### src/rtl/slot_pkg.sv
// Shared definitions for the slot grid controller: controller states,
// payline counting helpers and the per-cell home symbol.
package slot_pkg;

  typedef enum logic [2:0] {
    IDLE    = 3'd0,
    ARMED   = 3'd1,
    SPIN    = 3'd2,
    EVAL    = 3'd3,
    PAY     = 3'd4,
    CASHOUT = 3'd5
  } state_t;

  // Rows, then columns, then both diagonals when the grid is square.
  function automatic int num_lines(input int rows, input int cols);
    return rows + cols + ((rows == cols) ? 2 : 0);
  endfunction

  // Width of the payline index register.
  function automatic int line_idx_w(input int rows, input int cols);
    return (num_lines(rows, cols) > 1) ? $clog2(num_lines(rows, cols)) : 1;
  endfunction

  // Even cells rest on symbol 0, odd cells rest on the top symbol.
  function automatic int home_value(input int idx, input int num_sym);
    return ((idx % 2) == 0) ? 0 : (num_sym - 1);
  endfunction

endpackage

### src/rtl/slot_reel.sv
// One grid cell: reloads its home symbol, steps once per cycle while running
// and freezes on the symbol it shows when its stop request arrives.
module slot_reel #(
  parameter int SYM_W   = 3,
  parameter int NUM_SYM = 5,
  parameter bit DIR     = 1'b0,  // 0: counts up, 1: counts down
  parameter int HOME    = 0
) (
  input  logic             clk,
  input  logic             clr,
  input  logic             load_home_i,
  input  logic             run_i,
  input  logic             stop_req_i,
  output logic [SYM_W-1:0] val_o,
  output logic             stopped_o
);

  localparam logic [SYM_W-1:0] HOME_V = SYM_W'(HOME);
  localparam logic [SYM_W-1:0] LAST_V = SYM_W'(NUM_SYM - 1);

  logic [SYM_W-1:0] val_q, val_d, step;
  logic             stopped_q, stopped_d;

  // Next symbol in this cell's direction, wrapping modulo NUM_SYM.
  always_comb begin
    if (DIR == 1'b0) begin
      step = (val_q == LAST_V) ? '0 : val_q + SYM_W'(1);
    end else begin
      step = (val_q == '0) ? LAST_V : val_q - SYM_W'(1);
    end
  end

  // Reload wins over running; a stop holds the symbol currently shown.
  always_comb begin
    val_d     = val_q;
    stopped_d = stopped_q;
    if (load_home_i) begin
      val_d     = HOME_V;
      stopped_d = 1'b0;
    end else if (run_i && !stopped_q) begin
      if (stop_req_i) begin
        stopped_d = 1'b1;
      end else begin
        val_d = step;
      end
    end
  end

  // Cell state register.
  always_ff @(posedge clk or posedge clr) begin
    if (clr) begin
      val_q     <= HOME_V;
      stopped_q <= 1'b0;
    end else begin
      val_q     <= val_d;
      stopped_q <= stopped_d;
    end
  end

  assign val_o     = val_q;
  assign stopped_o = stopped_q;

endmodule

### src/rtl/slot_grid_ctrl.sv
// Slot machine controller: credit handling, bet/spin of a ROWS x COLS reel
// grid, one-line-per-cycle payout evaluation and paced serial cash-out.
module slot_grid_ctrl
  import slot_pkg::*;
#(
  parameter int ROWS      = 3,
  parameter int COLS      = 3,
  parameter int NUM_SYM   = 5,
  parameter int SYM_W     = 3,
  parameter int CREDIT_W  = 8,
  parameter int MAX_BET   = 3,
  parameter int AUTO_STOP = 64
) (
  input  logic                           clk,
  input  logic                           clr,
  input  logic                           coin_in,
  input  logic [$clog2(MAX_BET+1)-1:0]   bet_sel,
  input  logic                           start,
  input  logic                           cashout,
  input  logic [ROWS*COLS-1:0]           stop,
  output logic [ROWS*COLS*SYM_W-1:0]     grid,
  output logic [CREDIT_W-1:0]            credit,
  output logic                           busy,
  output logic                           coin_out,
  output logic                           coin_reject,
  output logic                           bet_err,
  output logic                           win_valid,
  output logic [CREDIT_W-1:0]            win_amt
);

  localparam int NCELL     = ROWS * COLS;
  localparam int BET_W     = $clog2(MAX_BET + 1);
  localparam int NUM_LINES = num_lines(ROWS, COLS);
  localparam int LINE_W    = line_idx_w(ROWS, COLS);
  localparam int K_W       = (AUTO_STOP > 1) ? $clog2(AUTO_STOP) : 1;
  localparam int ACC_W     = CREDIT_W + SYM_W + BET_W + 1;
  localparam logic [CREDIT_W-1:0] CREDIT_MAX = '1;

  // Cell index of position pos along payline ln.
  function automatic int cell_of(input int ln, input int pos);
    if (ln < ROWS)              return ln * COLS + pos;
    else if (ln < ROWS + COLS)  return pos * COLS + (ln - ROWS);
    else if (ln == ROWS + COLS) return pos * COLS + pos;
    else                        return pos * COLS + (COLS - 1 - pos);
  endfunction

  state_t              state_q, state_d;
  logic [CREDIT_W-1:0] credit_q, credit_d;
  logic [BET_W-1:0]    bet_q, bet_d;
  logic [CREDIT_W-1:0] win_q, win_d;
  logic [CREDIT_W-1:0] win_amt_q, win_amt_d;
  logic [LINE_W-1:0]   line_q, line_d;
  logic [K_W-1:0]      k_q, k_d;
  logic                phase_q, phase_d;
  logic                coin_reject_q, coin_reject_d;
  logic                bet_err_q, bet_err_d;

  logic                coin_ok, bet_legal, start_ok, auto_stop;
  logic                load_home, run;
  logic [ACC_W-1:0]    acc;
  logic [CREDIT_W:0]   pay_sum;

  logic [SYM_W-1:0]    cell_val [NCELL];
  logic [NCELL-1:0]    cell_stopped;
  logic [NUM_LINES-1:0] line_hit;
  logic [SYM_W-1:0]    line_sym [NUM_LINES];

  // Reels go home whenever the controller is (re)entering or sitting in IDLE,
  // and on a legal start so the first SPIN cycle shows home symbols.
  assign load_home = (state_d == IDLE) || start_ok;
  assign run       = (state_q == SPIN);

  genvar gi, gj;

  for (gi = 0; gi < NCELL; gi++) begin : g_cell
    slot_reel #(
      .SYM_W   (SYM_W),
      .NUM_SYM (NUM_SYM),
      .DIR     ((gi % 2) == 1),
      .HOME    (home_value(gi, NUM_SYM))
    ) u_reel (
      .clk         (clk),
      .clr         (clr),
      .load_home_i (load_home),
      .run_i       (run),
      .stop_req_i  (stop[gi] | auto_stop),
      .val_o       (cell_val[gi]),
      .stopped_o   (cell_stopped[gi])
    );
    assign grid[gi*SYM_W +: SYM_W] = cell_val[gi];
  end

  // Every payline is judged in parallel; EVAL just walks the results.
  for (gi = 0; gi < NUM_LINES; gi++) begin : g_line
    localparam int LEN = (gi < ROWS) ? COLS : ROWS;
    localparam int C0  = cell_of(gi, 0);
    logic [LEN-1:0] eq;
    for (gj = 0; gj < LEN; gj++) begin : g_pos
      assign eq[gj] = (cell_val[cell_of(gi, gj)] == cell_val[C0]);
    end
    assign line_hit[gi] = &eq;
    assign line_sym[gi] = cell_val[C0];
  end

  assign bet_legal = (bet_sel != '0) && (int'(bet_sel) <= MAX_BET) &&
                     (CREDIT_W'(bet_sel) <= credit_q);

  // Controller next state, credit arithmetic and pulse generation.
  always_comb begin
    state_d       = state_q;
    credit_d      = credit_q;
    bet_d         = bet_q;
    win_d         = win_q;
    win_amt_d     = win_amt_q;
    line_d        = line_q;
    k_d           = k_q;
    phase_d       = 1'b0;
    coin_reject_d = 1'b0;
    bet_err_d     = 1'b0;
    start_ok      = 1'b0;
    auto_stop     = 1'b0;
    acc           = '0;
    pay_sum       = '0;

    coin_ok = coin_in && (state_q != CASHOUT) && (state_q != PAY) &&
              (credit_q != CREDIT_MAX);
    if (coin_in && !coin_ok) coin_reject_d = 1'b1;
    if (coin_ok) credit_d = credit_q + CREDIT_W'(1);

    case (state_q)
      IDLE: begin
        if (coin_ok) state_d = ARMED;
      end
      ARMED: begin
        // start has priority over cashout, even when the bet is refused
        if (start) begin
          if (bet_legal) begin
            start_ok = 1'b1;
            credit_d = credit_d - CREDIT_W'(bet_sel);
            bet_d    = bet_sel;
            win_d    = '0;
            k_d      = '0;
            line_d   = '0;
            state_d  = SPIN;
          end else begin
            bet_err_d = 1'b1;
          end
        end else if (cashout) begin
          state_d = CASHOUT;
        end
      end
      SPIN: begin
        auto_stop = (k_q == K_W'(AUTO_STOP - 1));
        k_d       = k_q + K_W'(1);
        if (auto_stop || (&(cell_stopped | stop))) begin
          line_d  = '0;
          state_d = EVAL;
        end
      end
      EVAL: begin
        acc = ACC_W'(win_q) + ACC_W'(line_sym[line_q]) * ACC_W'(bet_q);
        if (line_hit[line_q]) begin
          win_d = (acc > ACC_W'(CREDIT_MAX)) ? CREDIT_MAX : acc[CREDIT_W-1:0];
        end
        if (line_q == LINE_W'(NUM_LINES - 1)) begin
          state_d = PAY;
        end else begin
          line_d = line_q + LINE_W'(1);
        end
      end
      PAY: begin
        pay_sum   = {1'b0, credit_q} + {1'b0, win_q};
        credit_d  = pay_sum[CREDIT_W] ? CREDIT_MAX : pay_sum[CREDIT_W-1:0];
        win_amt_d = win_q;
        state_d   = (credit_d != '0) ? ARMED : IDLE;
      end
      CASHOUT: begin
        // phase 0 is the coin_out high cycle, phase 1 the gap after it
        if (credit_q == '0) begin
          state_d = IDLE;
        end else if (!phase_q) begin
          credit_d = credit_q - CREDIT_W'(1);
          phase_d  = 1'b1;
          if (credit_q == CREDIT_W'(1)) state_d = IDLE;
        end
      end
      default: state_d = IDLE;
    endcase
  end

  // Controller registers.
  always_ff @(posedge clk or posedge clr) begin
    if (clr) begin
      state_q       <= IDLE;
      credit_q      <= '0;
      bet_q         <= '0;
      win_q         <= '0;
      win_amt_q     <= '0;
      line_q        <= '0;
      k_q           <= '0;
      phase_q       <= 1'b0;
      coin_reject_q <= 1'b0;
      bet_err_q     <= 1'b0;
    end else begin
      state_q       <= state_d;
      credit_q      <= credit_d;
      bet_q         <= bet_d;
      win_q         <= win_d;
      win_amt_q     <= win_amt_d;
      line_q        <= line_d;
      k_q           <= k_d;
      phase_q       <= phase_d;
      coin_reject_q <= coin_reject_d;
      bet_err_q     <= bet_err_d;
    end
  end

  assign credit      = credit_q;
  assign win_amt     = win_amt_q;
  assign busy        = (state_q == SPIN) || (state_q == EVAL) ||
                       (state_q == PAY)  || (state_q == CASHOUT);
  assign win_valid   = (state_q == PAY);
  assign coin_out    = (state_q == CASHOUT) && !phase_q && (credit_q != '0);
  assign coin_reject = coin_reject_q;
  assign bet_err     = bet_err_q;

endmodule

### config.mk
export PLATFORM = asap7
export DESIGN_NAME = slot_grid_ctrl
export DESIGN_NICKNAME = d
export VERILOG_FILES = /design/src/rtl/slot_pkg.sv /design/src/rtl/slot_reel.sv /design/src/rtl/slot_grid_ctrl.sv
export SDC_FILE = /design/constraint.sdc
export NUM_CORES = 1
export LEC_CHECK = 0
export ABC_CLOCK_PERIOD_IN_PS = 420
export CORE_MARGIN = 3
export CORE_UTILIZATION = 51
export CORNER = BC
export CTS_CLUSTER_DIAMETER = 8
export DETAILED_ROUTE_END_ITERATION = 8
export DONT_BUFFER_PORTS = 1
export PLACE_DENSITY = 0.65
export SYNTH_ARGS = -nofsm -noshare
export SYNTH_HDL_FRONTEND = slang
export SYNTH_SLANG_ARGS = --single-unit
### constraint.sdc
# times in ps, capacitances in fF
create_clock -name clk -period 420 [get_ports clk]
set_clock_uncertainty 10 [all_clocks]
set_input_delay 126 -clock clk [delete_from_list [all_inputs] [get_ports clk]]
set_output_delay 126 -clock clk [all_outputs]
set_load 3 [all_outputs]
==> reports/qor.txt, run 1 <==
num rows -> 50
peak supply drop -> 5.32 mV
Async S/R FF share, synth -> 100%
largest cells by area after synthesis -> DFFASRHQNx1 (30%), OA21x2 (8.4%), AO21x1 (6.7%)
synth-to-layout area growth -> 5.19%
DR vias/cell -> 7.83
# setup viols final -> 0
min-delay worst type -> reg -> reg
CP Launch Type -> flip-flop
leak pwr -> 57.3 nW
CTS sink cnt -> 77
critical path type -> reg -> reg
synthesized instance count -> 765
area share of the largest cell type after synthesis -> 30.3%
final period demand of the worst path -> 408 ps
core box area -> 185 sq um
Syn. warnings -> 1
First DRT Iteration DRCs -> 223
Reg area -> 29.2 sq um
worst-margin pin slew -> 107 ps
Post-Syn Area per Cell -> 0.126 sq um
Pins Over Slew Limit -> 0
H-tree levels -> 3
largest net degree at the start of global routing -> 51
port bufs -> 0
io pins -> 64
cell depth of the worst min-delay path -> 2
share of layout cells above drive strength 1 -> 27.6%
Initial Util -> 52.0%
Setup crit end kind -> flip-flop
RSZ-0062 raised after global routing -> no
Clock transition at path regs -> 20 ps
CTS tree -> built
hold buffers post-CTS -> 0
clock latency at the later pin of the worst-skew pair -> 50 ps
GRT Residual Overflow -> 0
# DRC -> 0
max_cap viols -> 0
Final Hold Viols -> 0
Mapped Area -> 96.4 sq um
CP max FO -> 7
reg2reg start -> line_q[1]
Power Dens Cells -> 18700 mW/mm^2
outcome -> finished, final reports clean
Critical Path RT -> 444 ps
WHS -> 37.1 ps
DPL Wire Length -> 1660 um
Synth area leader -> DFFASRHQNx1
Seq/Total Area, Yosys -> 30.3%
ANT cells -> 0
Total Routed Length -> 2180 um
most frequent cell after synthesis -> INVx1
GRT Total Usage -> 6.67%
GP Congestion -> 0.559
slew margin rel. -> 66.5%
Max Fclk -> 2450 MHz
post-synth cell types -> 41
global-route wire length before repair -> 3390 um
routed vias -> 7219
vias in the first global route -> 6488
TritonRoute pass-1 iters -> 4
top_reg_cell synth -> DFFASRHQNx1
maximum clock insertion buffer count -> 2
FF-to-FF path depth -> 14
WL/cell -> 2.36 um
Total Neg Setup Slack -> 0 ps
period utilisation layout -> 97.0%
Worst Setup SP -> line_q[1]
clk root buf -> BUFx4
CTS Buf Count -> 9
Die ar. -> 390 sq um
hold_sp -> k_q[5]
Die H -> 19.7 um
FILL cells -> 1024
Multi-input gate area -> 57.9 sq um
antenna viol nets, final -> 0
Die Width -> 19.7 um
Post-synth top cells -> INVx1 (90), OA21x2 (79), DFFASRHQNx1 (77)
Critical Path AT -> 432 ps
Final #Nets -> 836
Yosys reg bits -> 77
Total Power -> 1.90 mW
==> cell usage in the layout, fill, tap and decap left out, types with 7 or more instances in the layout <==
cell         netlist  layout
NOR3x1            10      10
BUFx4              0       9
OR2x2             15      15
XNOR2x2           32      32
BUFx3              3      25
AND4x1            12      12
OA211x2           10      10
INVx1             90      89
OR3x1             53      53
XOR2x2             9       9
OAI21x1           13      13
AND2x2            18      18
AOI21x1           14      14
AO21x1            74      73
DFFASRHQNx1       77      77
AO221x1           11      11
AO32x1             7       7
AOI22x1            7       7
NOR2x1            26      26
TIEHIx1            1      77
NAND2x1           43      43
AND3x1            49      49
NAND3x1           10      10
OA21x2            79      79
==> layer usage <==
metal	vias to the layer above	part of all wire (%)	wire length [um]	track usage, %
M7	-	0	0	0
M6	0	0	0	0
M5	0	3.4	74	1.99
M4	54	13	288	3.53
M3	432	50	1090	13.9
M2	4069	34	731	13.1
M1	2664	-	-	-
==> worst paths after layout <==
kind | to | slack [ps]
min in group asynchronous | g_cell[4].u_reel.stopped_o | 70
setup / recovery | win_q[0] | 12
hold / removal | k_q[5] | 37
setup reg to reg | win_q[0] | 12
max in group asynchronous | win_q[7] | 254
hold reg to reg | k_q[5] | 37
==> repair_timing <==
item                       4_1_cts  5_1_grt
resized for setup                0        1
setup endpoints to repair        2        7
gates cloned                     0        0
setup buffers                    1        2
pin swaps                        0        1
==> through the flow <==
stage               std cells  area [sq um]  worst slack [ps]  util, %
floorplan                 841          99.7              23.7        -
global placement          903          99.5              11.1     53.7
detailed placement        903          99.5              3.13     53.7
CTS                       920           101              2.80     54.6
global route              922           101              1.14     54.7
finish                    922           101              12.4     54.7
==> power by group <==
| group | internal [mW] | total, mW | leakage, nW | switching [mW] |
|---|---|---|---|---|
| registers | 0.347 | 0.491 | 8.28 | 0.144 |
| logic | 0.591 | 1.23 | 47.9 | 0.638 |
| clock network | 0.0722 | 0.178 | 1.19 | 0.106 |
==> worst max-delay path: stages, from the launching register on <==
cell,delay [ps]
DFFASRHQNx1,60
XOR2x2,28
OA21x2,17
AO32x1,30
OR2x2,23
XOR2x2,28
XOR2x2,20
OR3x1,25
FAx1,21
INVx1,14
OR3x1,28
AO221x1,28
AO21x2,25
AND2x2,21
AOI211x1,12
==> flip-flops by register name, summed over array words and instances (netlist names), 3 cells and up <==
register	count
win_q	8
credit	8
state_q	3
win_amt	8
g_cell.u_reel.val_o	27
g_cell.u_reel.stopped_o	9
line_q	3
k_q	6
==> logic make-up after synthesis <==
family          count (synthesis)  synth area share, %
xor+xnor                       42                 7.01
flops                          77                 30.3
compound gates                240                 27.6
buf+inv                       152                 9.62
simple gates                  246                 24.3
other cells                     1               0.0454
fa+ha+maj                       7                 1.18
==> final cells by class <==
cell class | count | share of cell area [%]
Clock buffer | 11 | 1.15
Clock inverter | 5 | 0.417
Inverter | 90 | 3.90
Sequential cell | 77 | 28.8
Tap cell | 100 | 2.88
Tie cell | 77 | 3.32
Timing Repair Buffer | 27 | 2.45
Multi-Input combinational cell | 535 | 57.1
No activity file was read; power rests on OpenSTA's default activity.
==> run 2: changes to the inputs <==
--- a/constraint.sdc
+++ b/constraint.sdc
@@ -5,2 +5,2 @@
 set_output_delay 126 -clock clk [all_outputs]
-set_load 3 [all_outputs]
+set_load 2 [all_outputs]
==> run 2 against run 1 <==
  * Non-clock buffer count shrank 2
  * Hold slack gained 1.6 ps
  * Sequential cell count is the same
  * Critical path type unchanged
  * Worst setup slack gained 3.3 ps
  * Core utilization shrank 0.071 points
  * Cell area shrank 0.13%
  * Die area is the same
==> reports/qor.txt, run 2 (synthesized netlist as in run 1, its figures left out) <==
GRT Total Usage -> 6.73% (was 6.67%)
RSZ-0062 raised after global routing -> no (unchanged)
port bufs -> 0 (unchanged)
period utilisation layout -> 96.3% (was 97.0%)
leak pwr -> 57.2 nW (was 57.3 nW)
Final Hold Viols -> 0 (unchanged)
FF-to-FF path depth -> 15 (was 14)
clock latency at the later pin of the worst-skew pair -> 49 ps (was 50 ps)
M4 wire length -> 285 um (was 288 um)
# DRC -> 0 (unchanged)
H-tree levels -> 3 (unchanged)
most frequent cells in the layout -> INVx1 (89), OA21x2 (79), DFFASRHQNx1 (77), TIEHIx1 (77), AO21x1 (74) (was INVx1 (89), OA21x2 (79), DFFASRHQNx1 (77), TIEHIx1 (77), AO21x1 (73))
ANT cells -> 0 (unchanged)
# setup viols final -> 0 (unchanged)
GRT Residual Overflow -> 0 (unchanged)
Pins Over Slew Limit -> 0 (unchanged)
share of layout cells above drive strength 1 -> 27.3% (was 27.6%)
Total Power -> 1.88 mW (was 1.90 mW)
WL M3 -> 1110 um (was 1090 um)
synth-to-layout area growth -> 5.05% (was 5.19%)
GP Congestion -> 0.564 (was 0.559)
min-delay worst type -> reg -> reg (unchanged)
Critical Path AT -> 428 ps (was 432 ps)
clk root buf -> BUFx4 (unchanged)
io pins -> 64 (unchanged)
M2 wire length -> 741 um (was 731 um)
DR vias/cell -> 7.82 (was 7.83)
Max Fclk -> 2470 MHz (was 2450 MHz)
global-route wire length before repair -> 3410 um (was 3390 um)
max_cap viols -> 0 (unchanged)
WL/cell -> 2.40 um (was 2.36 um)
CTS tree -> built (unchanged)
Final #Nets -> 834 (was 836)
maximum clock insertion buffer count -> 2 (unchanged)
Initial Util -> 52.0% (unchanged)
largest net degree at the start of global routing -> 45 (was 51)
Die ar. -> 390 sq um (unchanged)
final period demand of the worst path -> 404 ps (was 408 ps)
hold buffers post-CTS -> 0 (unchanged)
slew margin rel. -> 61.0% (was 66.5%)
Place WS -> 6.05 ps (was 3.13 ps)
CP max FO -> 7 (unchanged)
CTS Buf Count -> 9 (unchanged)
Clock transition at path regs -> 20 ps (about the same)
worst-margin pin slew -> 125 ps (was 107 ps)
Die Width -> 19.7 um (unchanged)
Die H -> 19.7 um (unchanged)
antenna viol nets, final -> 0 (unchanged)
TritonRoute pass-1 iters -> 4 (unchanged)
Setup crit end kind -> flip-flop (unchanged)
DPL Wire Length -> 1670 um (was 1660 um)
CP Launch Type -> flip-flop (unchanged)
Power Dens Cells -> 18600 mW/mm^2 (was 18700 mW/mm^2)
Total Routed Length -> 2210 um (was 2180 um)
outcome -> finished, final reports clean (unchanged)
Critical Path RT -> 444 ps (about the same)
peak supply drop -> 4.65 mV (was 5.32 mV)
num rows -> 50 (unchanged)
core box area -> 185 sq um (unchanged)
Total Neg Setup Slack -> 0 ps (unchanged)
max FFs per register -> 27 (unchanged)
First DRT Iteration DRCs -> 222 (was 223)
crit path setup slack, layout -> 15.7 ps (was 12.4 ps)
vias in the first global route -> 6471 (was 6488)
cell depth of the worst min-delay path -> 2 (unchanged)
critical path type -> reg -> reg (unchanged)
commonest non-fill, non-tap cell in the layout -> INVx1 (unchanged)
routed vias -> 7190 (was 7219)
CTS sink cnt -> 77 (unchanged)
-- run 2: where the power goes --
part	internal, mW	switching [mW]
clock	0.0723	0.107
sequential	0.347	0.143
combinational	0.590	0.619
total	1.01	0.869
-- run 2: layout make-up --
cell class | instances | area, sq um
fillers | 1021 | 83.9
multi-input cells | 535 | 57.9
flip-flops and latches | 77 | 29.2
inverters | 90 | 3.95
tie cells | 77 | 3.37
well taps | 100 | 2.92
repair buffers | 25 | 2.36
clock buffers | 11 | 1.17
clock inverters | 5 | 0.423
-- run 2: worst paths after layout --
| check | slack [ps] | start | endpoint |
|---|---|---|---|
| max in group asynchronous | 248 | clr | win_q[6] |
| max reg2reg | 16 | line_q[1] | win_q[0] |
| min | 39 | k_q[5] | k_q[5] |
| min reg2reg | 39 | k_q[5] | k_q[5] |
| min in group asynchronous | 75 | clr | g_cell[4].u_reel.stopped_o |
| max | 16 | line_q[1] | win_q[0] |
-- run 2: metal layers --
layer	vias to the layer above	global-route usage [%]	share of wire (%)
M1	2660	-	-
M2	4019	13.7	33
M3	454	13.9	50
M4	57	3.08	13
M5	0	1.99	3.3
M6	0	0	0
M7	-	0	0
-- run 2: what timing repair did --
item                       4_1_cts  5_1_grt
resized for setup                0        0
setup buffers                    0        2
setup endpoints to repair        0        8
hold endpoints to repair         0        0
-- run 2: per-stage QoR --
step                hold slack [ps]  area (sq um)  cells  utilization (%)
finish                         38.7           101    920             54.7
global route                   40.8           101    920             54.7
CTS                            38.5           101    918             54.5
detailed placement             37.9          99.4    902             53.7
global placement               36.9          99.4    902             53.7
floorplan                      35.5          99.7    841                -
-- run 2: worst max-delay path: stages (launching register included) --
cell and delay [ps]:
DFFASRHQNx1 52, BUFx6f 20, AND2x2 15, AO211x2 16, AO32x1 28, OR2x2 23, XOR2x2 27, XOR2x2 20
OR3x1 25, FAx1 21, INVx1 14, OR3x1 28, AO221x1 27, AO21x1 27, AND2x2 24, AOI211x1 12
